--- src/rtl/mult_booth.sv ---
// mult_booth: sequential radix-2 Booth multiplier, 32x32 -> 64-bit product.
// A multiply runs for N iterations, one Booth step per clock in RUN.
// The default build is signed only (N = 32). Define MULT_BOOTH_UNSIGNED_EN to add
// the unsgn input. In that build both operands are widened to 33 bits, N = 33, and
// the core produces MULTU (unsgn=1) or MULT (unsgn=0) results.
// The accumulator is one bit wider than the operand, so subtracting the most
// negative multiplicand cannot overflow.
module mult_booth (
  input  logic        clk,
  input  logic        rst,
  input  logic        start,
`ifdef MULT_BOOTH_UNSIGNED_EN
  input  logic        unsgn,
`endif
  input  logic [31:0] A,
  input  logic [31:0] B,
  output logic [31:0] high,
  output logic [31:0] low,
  output logic        busy,
  output logic        done
);

`ifdef MULT_BOOTH_UNSIGNED_EN
  localparam int MW = 33;   // operand width after sign/zero extension
`else
  localparam int MW = 32;
`endif
  localparam int AW = MW + 1;   // accumulator width, one guard bit over the operand
  localparam int N  = MW;       // one Booth step per operand bit
  localparam logic [5:0] LAST = 6'(N - 1);

  typedef enum logic [1:0] {IDLE, RUN, DONE} state_t;

  state_t         state;
  logic [AW-1:0]  acc;
  logic [AW-1:0]  m;
  logic [MW-1:0]  q;
  logic           qm1;
  logic [5:0]     cnt;

  logic [AW-1:0]  m_load;
  logic [MW-1:0]  q_load;
  logic [AW-1:0]  sum;
  logic [AW-1:0]  acc_next;
  logic [MW-1:0]  q_next;
  logic           qm1_next;
  logic [63:0]    prod;

`ifdef MULT_BOOTH_UNSIGNED_EN
  // The extension bit is zero for unsigned operands and the sign bit otherwise.
  logic a_ext;
  logic b_ext;
  assign a_ext  = ~unsgn & A[31];
  assign b_ext  = ~unsgn & B[31];
  assign m_load = {a_ext, a_ext, A};
  assign q_load = {b_ext, B};
`else
  assign m_load = {A[31], A};
  assign q_load = B;
`endif

  // Perform one Booth step: conditional add/subtract, then an arithmetic shift of {acc, q, qm1}.
  always_comb begin
    sum = acc;
    case ({q[0], qm1})
      2'b01:   sum = acc + m;
      2'b10:   sum = acc - m;
      default: sum = acc;
    endcase
    acc_next = {sum[AW-1], sum[AW-1:1]};
    q_next   = {sum[0], q[MW-1:1]};
    qm1_next = q[0];
  end

  // The low 64 bits of {acc, q} after the last step form the product.
  assign prod = {acc_next[63-MW:0], q_next};

  // FSM and datapath. Results are registered only on the edge that enters DONE.
  always_ff @(posedge clk) begin
    if (rst) begin
      state <= IDLE;
      acc   <= '0;
      m     <= '0;
      q     <= '0;
      qm1   <= 1'b0;
      cnt   <= '0;
      high  <= '0;
      low   <= '0;
      busy  <= 1'b0;
      done  <= 1'b0;
    end else begin
      done <= 1'b0;
      case (state)
        IDLE: begin
          if (start) begin
            state <= RUN;
            m     <= m_load;
            acc   <= '0;
            q     <= q_load;
            qm1   <= 1'b0;
            cnt   <= '0;
            busy  <= 1'b1;
          end
        end
        RUN: begin
          acc <= acc_next;
          q   <= q_next;
          qm1 <= qm1_next;
          cnt <= cnt + 6'd1;
          if (cnt == LAST) begin
            state <= DONE;
            busy  <= 1'b0;
            done  <= 1'b1;
            high  <= prod[63:32];
            low   <= prod[31:0];
          end
        end
        DONE: begin
          state <= IDLE;
        end
        default: begin
          state <= IDLE;
        end
      endcase
    end
  end

endmodule
--- config.mk ---
export PLATFORM = ihp-sg13g2
export DESIGN_NAME = mult_booth
export DESIGN_NICKNAME = d
export VERILOG_FILES = /design/src/rtl/mult_booth.sv
export SDC_FILE = /design/constraint.sdc
export NUM_CORES = 1
export LEC_CHECK = 0
export ABC_AREA = 1
export BUFFER_PORTS_ARGS = -buffer_cell sg13g2_buf_4
export CORE_ASPECT_RATIO = 0.8
export CORE_UTILIZATION = 40
export CTS_CLUSTER_DIAMETER = 40
export DETAILED_ROUTE_END_ITERATION = 12
export HOLD_SLACK_MARGIN = 0.15
export PLACE_DENSITY = 0.63
export SLEW_MARGIN = 10
export SYNTH_ARGS = -nofsm -noshare
export SYNTH_HDL_FRONTEND = slang
export SYNTH_SLANG_ARGS = --single-unit
export TNS_END_PERCENT = 1
--- constraint.sdc ---
create_clock -name clk -period 4.7 [get_ports clk]
set_clock_uncertainty 0.2 [all_clocks]
set_input_delay 0.47 -clock clk [delete_from_list [all_inputs] [get_ports clk]]
set_output_delay 0.47 -clock clk [all_outputs]
set_load 0.01 [all_outputs]
==> impl_results.md, run 1 <==
* Multi-input logic area at roughly 7600 um2
* Dominant synthesized flop cell: dfrbpq_1
* CP Max Fanout at 5
* Num ports at about 130
* # rows at 49
* Metal4 WL post-DR at 539 um
* DRC violation count after routing at 0
* DP Worst Slack at just over 0.8 ns
* 1st-pass router iterations at 4
* Most frequent cells after synthesis: 189 x a21oi_1, 171 x dfrbpq_1, 166 x nand2_1, 166 x o21ai_1, 137 x inv_1
* Max Cap Viol at 0
* Clock latency at the later pin of the worst-skew pair at ~0.37 ns
* CP Capture Type: register
* Worst-Margin Slew at roughly 0.45 ns
* Simple-gate share of the synthesized area at between 20% and 30%
* Synth warn at 1
* Slew Limit Fails at 0
* FILL cells at around 2400
* #FFs+latches synth at 171
* Status: complete, but fails checks
* Chip height at 222 um
* CTS max path bufs at 3
* Crit path required time at between 4 and 5 ns
* Crit path DAT at 4.25 ns
* Metal3 WL at around 17 mm
* CP max stage cell: dlygate4sd3_1
* DR vias at roughly 9000
* Final #Nets at roughly 1900
* Main combinational cell family by area after synthesis: simple AND/OR/NAND/NOR gates
* Unrepaired setup endpoints after global routing: no
* Global-route wire length before repair at 61.2 mm
* TritonCTS Sinks at ~170
* Synthesis-to-layout area growth at 45.3%
* Most frequent cell after synthesis: a21oi_1
* Seq/Total Area, Yosys at between 40% and 50%
* Root Buffer Master: buf_8
* Total global-route track usage at 8.48%
* Avg Inst Size Synth at around 14 um2
* Setup TNS Final at 0 ns
* Sequential Area at between 8000 and 9000 um2
* Top achievable clock speed at 238 MHz
* Xor/xnor share of the synthesized area at under 10%
* Number of diodes at 0
* Relative slew margins at ~82%
* Antenna Nets Post-Route at 0
* Static Leak at between 1000 and 1500 nW
* Timing startpoint of the critical path: m[2]$_SDFFE_PP0P_
* Share of layout cells above drive strength 1 at between 10% and 20%
* CP peak stage delay at 0.39 ns
* Hold Vio Cnt, Final at 0
* PnR worst setup slack at 0.497 ns
* Fraction of synthesized area in multiplexers at 0%
* Power Density at between 150 and 200 nW/um2
* Initial DRC Count at roughly 350
* Critical Path Most Common Cell: nand2_2
* Cts bufs inserted at 49
* Fin crit period at about 4.2 ns
* WL/cell at approximately 21 um
* WHS at 0.141 ns
* Cells after synthesis at 1227
* Die ar. at just under 60000 um2
* Vias per cell at roughly 5.1
* Type of origin of the critical path: register
* Final core utilization at 58.8%
* FF-to-FF setup slack at 0.50 ns
* Top cells by area, synth: dfrbpq_1 48%, a21oi_1 9.8%, o21ai_1 8.6%, nand2_1 6.9%, inv_1 4.3%
* CTS clk-pin slew, worst paths at approximately 0.030 ns
* H-tree levels at 5
* Peak VDD IR at 0.00558 V
* CTS tree: built
* Worst r2r path cells at 32
* Final non-filler cell total at 1809
* Crit path kind: register to register
* Gp weighted congestion at slightly below 0.5
* Post-CTS Resized at 0
* Period utilization at about nine tenths
* Total gr overflow at 0
* Die W at between 200 and 300 um
* Dominant cell type by area after synthesis: dfrbpq_1
* Worst r2r dst: acc[31]$_SDFFE_PP0P_
* Core Region at about 43000 um2
* Number of port buffers at around 130
* Initial Utilization at 40.5%
* Final WL at between 30 and 40 mm
* N_taps at 0
* Detailed Place HPWL at between 20 and 30 mm
* Max-fanout violation count at 1
* Vias in the first global route at 9971
* Synth top area share at around half
* Worst r2r src: m[2]$_SDFFE_PP0P_
* Placed Cells incl. Taps at 1554
* Pin count of the biggest net entering global routing at 17
* Final setup violation count at 0
* Post-synthesis cell area at between 15000 and 20000 um2
* Critical Path Sink: acc[31]$_SDFFE_PP0P_
* Failing checks: max-fanout violations
* Synth cell types at 31
* Compound-gate portion of the synthesized area at about a fifth
* Worst min-delay path class: register to register
* Wl on Metal2 at 20.3 mm
* Antenna violations before repair at 0
final cells by class:
| class | instances | share of cell area, % |
|---|---|---|
| clock inverter | 11 | 0.236 |
| inverter | 138 | 2.97 |
| clock buffer | 49 | 5.93 |
| multi-input combinational | 849 | 30.1 |
| tie | 171 | 4.90 |
| sequential | 171 | 33.0 |
| timing repair buffer | 420 | 22.8 |
worst max-delay path, delay by kind of cell (launching register included):
family / cells / cell delay, ns
simple gates: 27 / 2.84
buf+inv: 2 / 0.45
compound gates: 2 / 0.25
flops: 1 / 0.18
xor+xnor: 1 / 0.16
placed cells by master (no fill, tap or decap):
cell type / Yosys / layout
a21o_1: 3 / 3
nor2_1: 75 / 75
nand3b_1: 3 / 3
o21ai_1: 166 / 166
nand2b_1: 74 / 74
buf_8: 6 / 33
nor3_2: 1 / 1
nand2b_2: 1 / 1
inv_1: 137 / 148
xor2_1: 10 / 10
nor4_1: 3 / 3
and3_1: 3 / 3
a21oi_1: 189 / 189
buf_16: 2 / 16
xnor2_1: 39 / 39
nor2b_2: 1 / 1
nor2b_1: 12 / 12
nor2_2: 7 / 7
and2_1: 3 / 3
nand2_1: 166 / 166
dlygate4sd3_1: 0 / 195
or2_1: 4 / 4
buf_1: 58 / 93
a22oi_1: 3 / 3
dfrbpq_1: 171 / 171
nand4_1: 4 / 4
inv_2: 1 / 1
nand3_1: 71 / 71
nand2_2: 9 / 9
buf_4: 0 / 132
a21oi_2: 2 / 2
tiehi: 1 / 171
power by group:
part / switching, mW / internal, mW
logic: 0.288 / 0.235
clock network: 0.487 / 1.02
registers: 0.0180 / 2.05
flip-flops by register name, summed over array words and instances, names as in the netlist:
name	flops
acc	32
busy	1
cnt	6
done	1
high	32
low	32
m	32
q	32
qm1	1
state	2
layer usage:
metal / vias to the layer above / track usage, % / share of wire, %
Metal4: 2 / 0 / 1.4
Metal5: - / 0 / 0.042
Metal3: 87 / 14.2 / 45
Metal2: 4038 / 20.4 / 54
Metal1: 5121 / - / -
through the flow:
step	cell area [um2]	total power, mW
global placement	20600	2.52
global route	25300	4.25
detailed placement	20600	2.53
CTS	25300	4.11
finish	25300	4.09
floorplan	18700	2.42
repair_timing:
action | CTS | global route
endpoints found under the hold margin | 154 | 0
setup buffers | 0 | 0
hold buffers | 195 | 0
logic make-up (layout without fill, tap and decap cells):
| family | Yosys count | in the layout |
|---|---|---|
| simple gates | 437 | 437 |
| compound gates | 363 | 363 |
| buf+inv | 206 | 618 |
| flops | 171 | 171 |
| xor+xnor | 49 | 49 |
| other cells | 1 | 171 |
how the worst min path moves through the flow:
stage	start	end	cells after the start
2_1_floorplan	state[0]$_SDFFE_PP0P_	state[0]$_SDFFE_PP0P_	1
3_3_place_gp	state[0]$_SDFFE_PP0P_	state[0]$_SDFFE_PP0P_	1
3_5_place_dp	state[0]$_SDFFE_PP0P_	state[0]$_SDFFE_PP0P_	1
4_1_cts	m[3]$_SDFFE_PP0P_	m[3]$_SDFFE_PP0P_	2
5_1_grt	B[31]	q[31]$_SDFFE_PP0P_	4
6_report	m[9]$_SDFFE_PP0P_	m[9]$_SDFFE_PP0P_	2
No activity file was read; power rests on OpenSTA's default activity.
==> inputs of run 2 (changes only) <==
- CORE_ASPECT_RATIO: 0.8 -> 0.6
- TNS_END_PERCENT: 1 -> 100
==> impl_results.md, run 2 (synthesis results as in run 1) <==
* Max Cap Viol at 0 (unchanged)
* Total global-route track usage at 8.37% (-0.11 points)
* Worst min-delay path class: register to register
* Worst-Margin Slew at 0.449 ns (+0.00261 ns)
* Unrepaired setup endpoints after global routing: no
* Area post-placement at 20600 um2 (about the same)
* Crit path kind: register to register
* Relative slew margins at 82.1% (-0.10 points)
* 1st-pass router iterations at 4 (unchanged)
* CTS tree: built
* Cts bufs inserted at 49 (unchanged)
* CP max stage cell: dlygate4sd3_1
* Commonest non-fill, non-tap cell in the layout: dlygate4sd3_1
* Initial Utilization at 40.8% (+0.35 points)
* DR vias at 9294 (+0.50%)
* Core Region at 42800 um2 (-0.85%)
* N_taps at 0 (unchanged)
* PnR worst setup slack at 0.435 ns (-0.0617 ns)
* Final #Nets at 1870 (+0.16%)
* Status: complete, but fails checks
* Failing checks: max-fanout violations
* Gp weighted congestion at 0.485 (-1.8%)
* Crit path required time at 4.74 ns (about the same)
* Fin crit period at 4.26 ns (+0.0617 ns)
* CP Capture Type: register
* TritonCTS Sinks at 171 (unchanged)
* Antenna Nets Post-Route at 0 (unchanged)
* CP Max Fanout at 5 (unchanged)
* Critical Path Most Common Cell: nand2_2
* WL/cell at 20.8 um (about the same)
* Post-CTS Resized at 0 (unchanged)
* Power Density at 162 nW/um2 (+0.13%)
* Pin count of the biggest net entering global routing at 17 (unchanged)
* Metal3 WL at 17.8 mm (+5.8%)
* CTS clk-pin slew, worst paths at 0.03 ns (about the same)
* Wl on Metal2 at 19.5 mm (-3.9%)
* FILL cells at 2356 (-2.7%)
* Metal4 WL post-DR at 409 um (-24%)
* H-tree levels at 5 (unchanged)
* CP peak stage delay at 0.38 ns (about the same)
* Antenna violations before repair at 0 (unchanged)
* Total power at 4.10 mW (+0.29%)
* Crit path DAT at 4.31 ns (+0.06 ns)
* DP Worst Slack at 0.773 ns (-0.0572 ns)
* Commonest cells after routing, fill and taps aside: 197 x dlygate4sd3_1, 189 x a21oi_1, 171 x dfrbpq_1, 171 x tiehi
* Clock latency at the later pin of the worst-skew pair at 0.38 ns (about the same)
* Chip height at 197 um (-11%)
* Global-route wire length before repair at 61.3 mm (+0.14%)
* Setup TNS Final at 0 ns (unchanged)
* Period utilization at 90.7% (+1.3 points)
* Vias in the first global route at 10033 (+0.62%)
* # rows at 42 (-14%)
* Final setup violation count at 0 (unchanged)
* Vias per cell at 5.13 (+0.33%)
* Num ports at 133 (unchanged)
* Hold Vio Cnt, Final at 0 (unchanged)
* Number of diodes at 0 (unchanged)
* CTS max path bufs at 3 (unchanged)
* Total gr overflow at 0 (unchanged)
* Top achievable clock speed at 234 MHz (-1.4%)
* Max-fanout violation count at 1 (unchanged)
* Static Leak at 1260 nW (-1.6%)
* Type of origin of the critical path: register
* Synthesis-to-layout area growth at 45.5%
* DRC violation count after routing at 0 (unchanged)
* Post-route cell area at 25400 um2 (+0.16%)
* Share of layout cells above drive strength 1 at 11.2% (-0.019 points)
* Number of port buffers at 132 (unchanged)
* Die W at 305 um (+13%)
* Peak VDD IR at 0.00409 V (-27%)
* Slew Limit Fails at 0 (unchanged)
* Final core utilization at 59.4% (+0.60 points)
* Root Buffer Master: buf_8
* Detailed Place HPWL at 27.9 mm (+1.1%)
* Final WL at 37.7 mm (+0.11%)
* Initial DRC Count at 442 (+25%)
* Die ar. at 59900 um2 (+0.65%)
run 2: worst paths after layout:
check	start	to	slack (ns)	depth (start not counted)
hold reg to reg	m[18]$_SDFFE_PP0P_	m[18]$_SDFFE_PP0P_	0.15	2
setup / recovery	m[2]$_SDFFE_PP0P_	acc[31]$_SDFFE_PP0P_	0.44	32
hold / removal	m[18]$_SDFFE_PP0P_	m[18]$_SDFFE_PP0P_	0.15	2
setup reg to reg	m[2]$_SDFFE_PP0P_	acc[31]$_SDFFE_PP0P_	0.44	32
run 2: report_power, final:
group,total [mW],switching [mW],internal (mW)
sequential,2.06,0.0185,2.05
clock,1.51,0.492,1.02
combinational,0.529,0.290,0.239
run 2: worst max-delay path, delay by kind of cell, from the launching register on:
family / cells / cell delay (ns)
simple gates: 27 / 2.93
buf+inv: 2 / 0.44
compound gates: 2 / 0.26
flops: 1 / 0.17
xor+xnor: 1 / 0.17
run 2: layout make-up:
type	instances	area, um2	share of cell area (%)
Inverter	138	753	2.97
Timing Repair Buffer	423	5820	22.9
Clock inverter	11	59.9	0.236
Multi-Input combinational cell	849	7640	30.1
Clock buffer	49	1500	5.92
Sequential cell	171	8380	33.0
Tie cell	171	1240	4.89
run 2: per-stage QoR:
stage | hold slack (ns) | std cells
2_1_floorplan | 0.0514 | 1397
3_3_place_gp | 0.0663 | 1555
3_5_place_dp | 0.0696 | 1555
4_1_cts | 0.150 | 1812
5_1_grt | 0.161 | 1812
6_report | 0.147 | 1812
run 2: per-layer routing:
layer | up-vias | share of wire (%) | global-route usage (%)
Metal5 | - | 0 | 0
Metal4 | 0 | 1.1 | 0.0144
Metal3 | 79 | 47 | 14.9
Metal2 | 4074 | 52 | 18.9
Metal1 | 5141 | - | -
run 2: timing repair:
| action | in CTS | in global routing |
|---|---|---|
| endpoints found under the hold margin | 151 | 0 |
| hold buffers | 197 | 0 |
| setup buffers | 0 | 0 |
==> inputs of run 3 (changes only) <==
- CORE_MARGIN: default -> 20
- CORE_UTILIZATION: 40 -> 25
- PLACE_DENSITY: 0.63 -> 0.45
==> impl_results.md, run 3 (synthesis results as in run 1) <==
* Die W at 381 um (+25%)
* Max-fanout violation count at 1 (unchanged)
* Period utilization at 89.8% (-0.90 points)
* Fin crit period at 4.22 ns (-0.0421 ns)
* WHS at 0.137 ns (-0.0107 ns)
* Total gr overflow at 0 (unchanged)
* CP Max Fanout at 4 (-1)
* Final WL at 40.8 mm (+8.3%)
* 1st-pass router iterations at 4 (unchanged)
* H-tree levels at 5 (unchanged)
* Pin count of the biggest net entering global routing at 17 (unchanged)
* Crit path DAT at 4.19 ns (-0.12 ns)
* Core Region at 68300 um2 (+60%)
* Worst-Margin Slew at 0.464 ns (+0.0151 ns)
* Crit path required time at 4.66 ns (-0.08 ns)
* Initial DRC Count at 312 (-29%)
* Die ar. at 93200 um2 (+56%)
* Initial Utilization at 25.6% (-15 points)
* Relative slew margins at 81.5% (-0.60 points)
* TritonCTS Sinks at 171 (unchanged)
* Worst min-delay path class: register to register
* Top achievable clock speed at 237 MHz (+1.0%)
* Num ports at 133 (unchanged)
* # rows at 53 (+26%)
* Max Cap Viol at 0 (unchanged)
* CTS clk-pin slew, worst paths at 0.02 ns (about the same)
* Power Density at 183 nW/um2 (+13%)
* WL/cell at 22.9 um (+10%)
* Worst r2r src: m[4]$_SDFFE_PP0P_
* Placed Cells incl. Taps at 1554 (-0.064%)
* Final non-filler cell total at 1785 (-1.5%)
* CP peak stage delay at 0.38 ns (about the same)
* Metal3 Use GR at 10.5% (-4.4 points)
* Busiest grt layer: Metal2
* Final #Nets at 1843 (-1.4%)
* CTS tree: built
* Hold path start: q[6]$_SDFFE_PP0P_
* Metal4 Usage GRT at 0% (-0.014 points)
* Detailed Place HPWL at 31.1 mm (+11%)
* Chip height at 245 um (+24%)
* Status: complete, but fails checks
* Vias in the first global route at 9764 (-2.7%)
* Global-route wire length before repair at 63.1 mm (+3.1%)
* Failing checks: max-fanout violations
* CP Capture Type: register
* Antenna violations before repair at 0 (unchanged)
* Total global-route track usage at 5.80% (-2.6 points)
* Post-CTS Resized at 0 (unchanged)
* Type of origin of the critical path: register
* Post-CTS setup buffers at 0 (unchanged)
* Antenna Nets Post-Route at 0 (unchanged)
* Unrepaired setup endpoints after global routing: no
* CTS max path bufs at 3 (unchanged)
* Number of diodes at 0 (unchanged)
* Commonest cells after routing, fill and taps aside: 189 x a21oi_1, 171 x dfrbpq_1, 171 x tiehi, 171 x dlygate4sd3_1
* Synthesis-to-layout area growth at 47.2%
* Setup TNS Final at 0 ns (unchanged)
* GRT Metal2 Usage at 12.9% (-6.0 points)
* N_taps at 0 (unchanged)
* Clock latency at the later pin of the worst-skew pair at 0.30 ns (-0.08 ns)
* Vias per cell at 5.07 (-1.1%)
* Final setup violation count at 0 (unchanged)
* Crit path kind: register to register
* Hold Vio Cnt, Final at 0 (unchanged)
* Share of layout cells above drive strength 1 at 11.4% (+0.17 points)
* Cts bufs inserted at 49 (unchanged)
* Root Buffer Master: buf_16
* Peak VDD IR at 0.00581 V (+42%)
* Final core utilization at 37.6% (-22 points)
* Static Leak at 2830 nW (+120%)
* DRC violation count after routing at 0 (unchanged)
* Number of port buffers at 132 (unchanged)
* DR vias at 9051 (-2.6%)
* Critical Path Most Common Cell: nand2_2
* Slew Limit Fails at 0 (unchanged)
* CP max stage cell: dlygate4sd3_1
* FILL cells at 4420 (+88%)
* Commonest non-fill, non-tap cell in the layout: a21oi_1
* Timing startpoint of the critical path: m[4]$_SDFFE_PP0P_
* Gp weighted congestion at 0.472 (-2.5%)
-- run 3: final timing paths --
path                                             end  slack, ns  depth (start not counted)
worst min register to register     q[6]$_SDFFE_PP0P_       0.14                          2
worst min-delay path               q[6]$_SDFFE_PP0P_       0.14                          2
worst max register to register  acc[31]$_SDFFE_PP0P_       0.48                         32
worst max-delay path            acc[31]$_SDFFE_PP0P_       0.48                         32
-- run 3: layout make-up --
| class | instances | area [um2] | area share, % |
|---|---|---|---|
| Clock buffer | 49 | 2220 | 8.66 |
| Clock inverter | 11 | 59.9 | 0.233 |
| Inverter | 138 | 753 | 2.93 |
| Multi-Input combinational cell | 849 | 7640 | 29.8 |
| Sequential cell | 171 | 8380 | 32.6 |
| Tie cell | 171 | 1240 | 4.83 |
| Timing Repair Buffer | 396 | 5380 | 21.0 |
-- run 3: through the flow --
stage	area (um2)	power, mW	setup slack, ns
detailed placement	20600	2.54	0.783
global route	25700	4.87	0.0245
finish	25700	4.70	0.477
floorplan	18700	2.42	1.34
global placement	20600	2.54	0.855
CTS	25700	4.74	0.486
-- run 3: timing repair --
item                                    4_1_cts  5_1_grt
endpoints found under the setup margin        0        0
hold buffers                                171        0
hold endpoints to repair                    142        0
-- run 3: routing by layer --
metal | wire length [um] | part of all wire (%)
Metal3 | 19500 | 48
Metal2 | 21200 | 52
Metal5 | 0 | 0
Metal4 | 155 | 0.38
-- run 3: worst max-delay path, delay by kind of cell (launching register included) --
family                 cells  cell delay [ns]
XOR/XNOR                   1             0.17
AND/OR/NAND/NOR           27             2.85
AO/OA/AOI/OAI              2             0.25
buffers and inverters      2             0.46
flip-flops                 1             0.16
-- run 3: where the power goes --
part           switching, mW  internal, mW
clock network          0.598          1.52
registers             0.0179          2.05
logic                  0.292         0.226
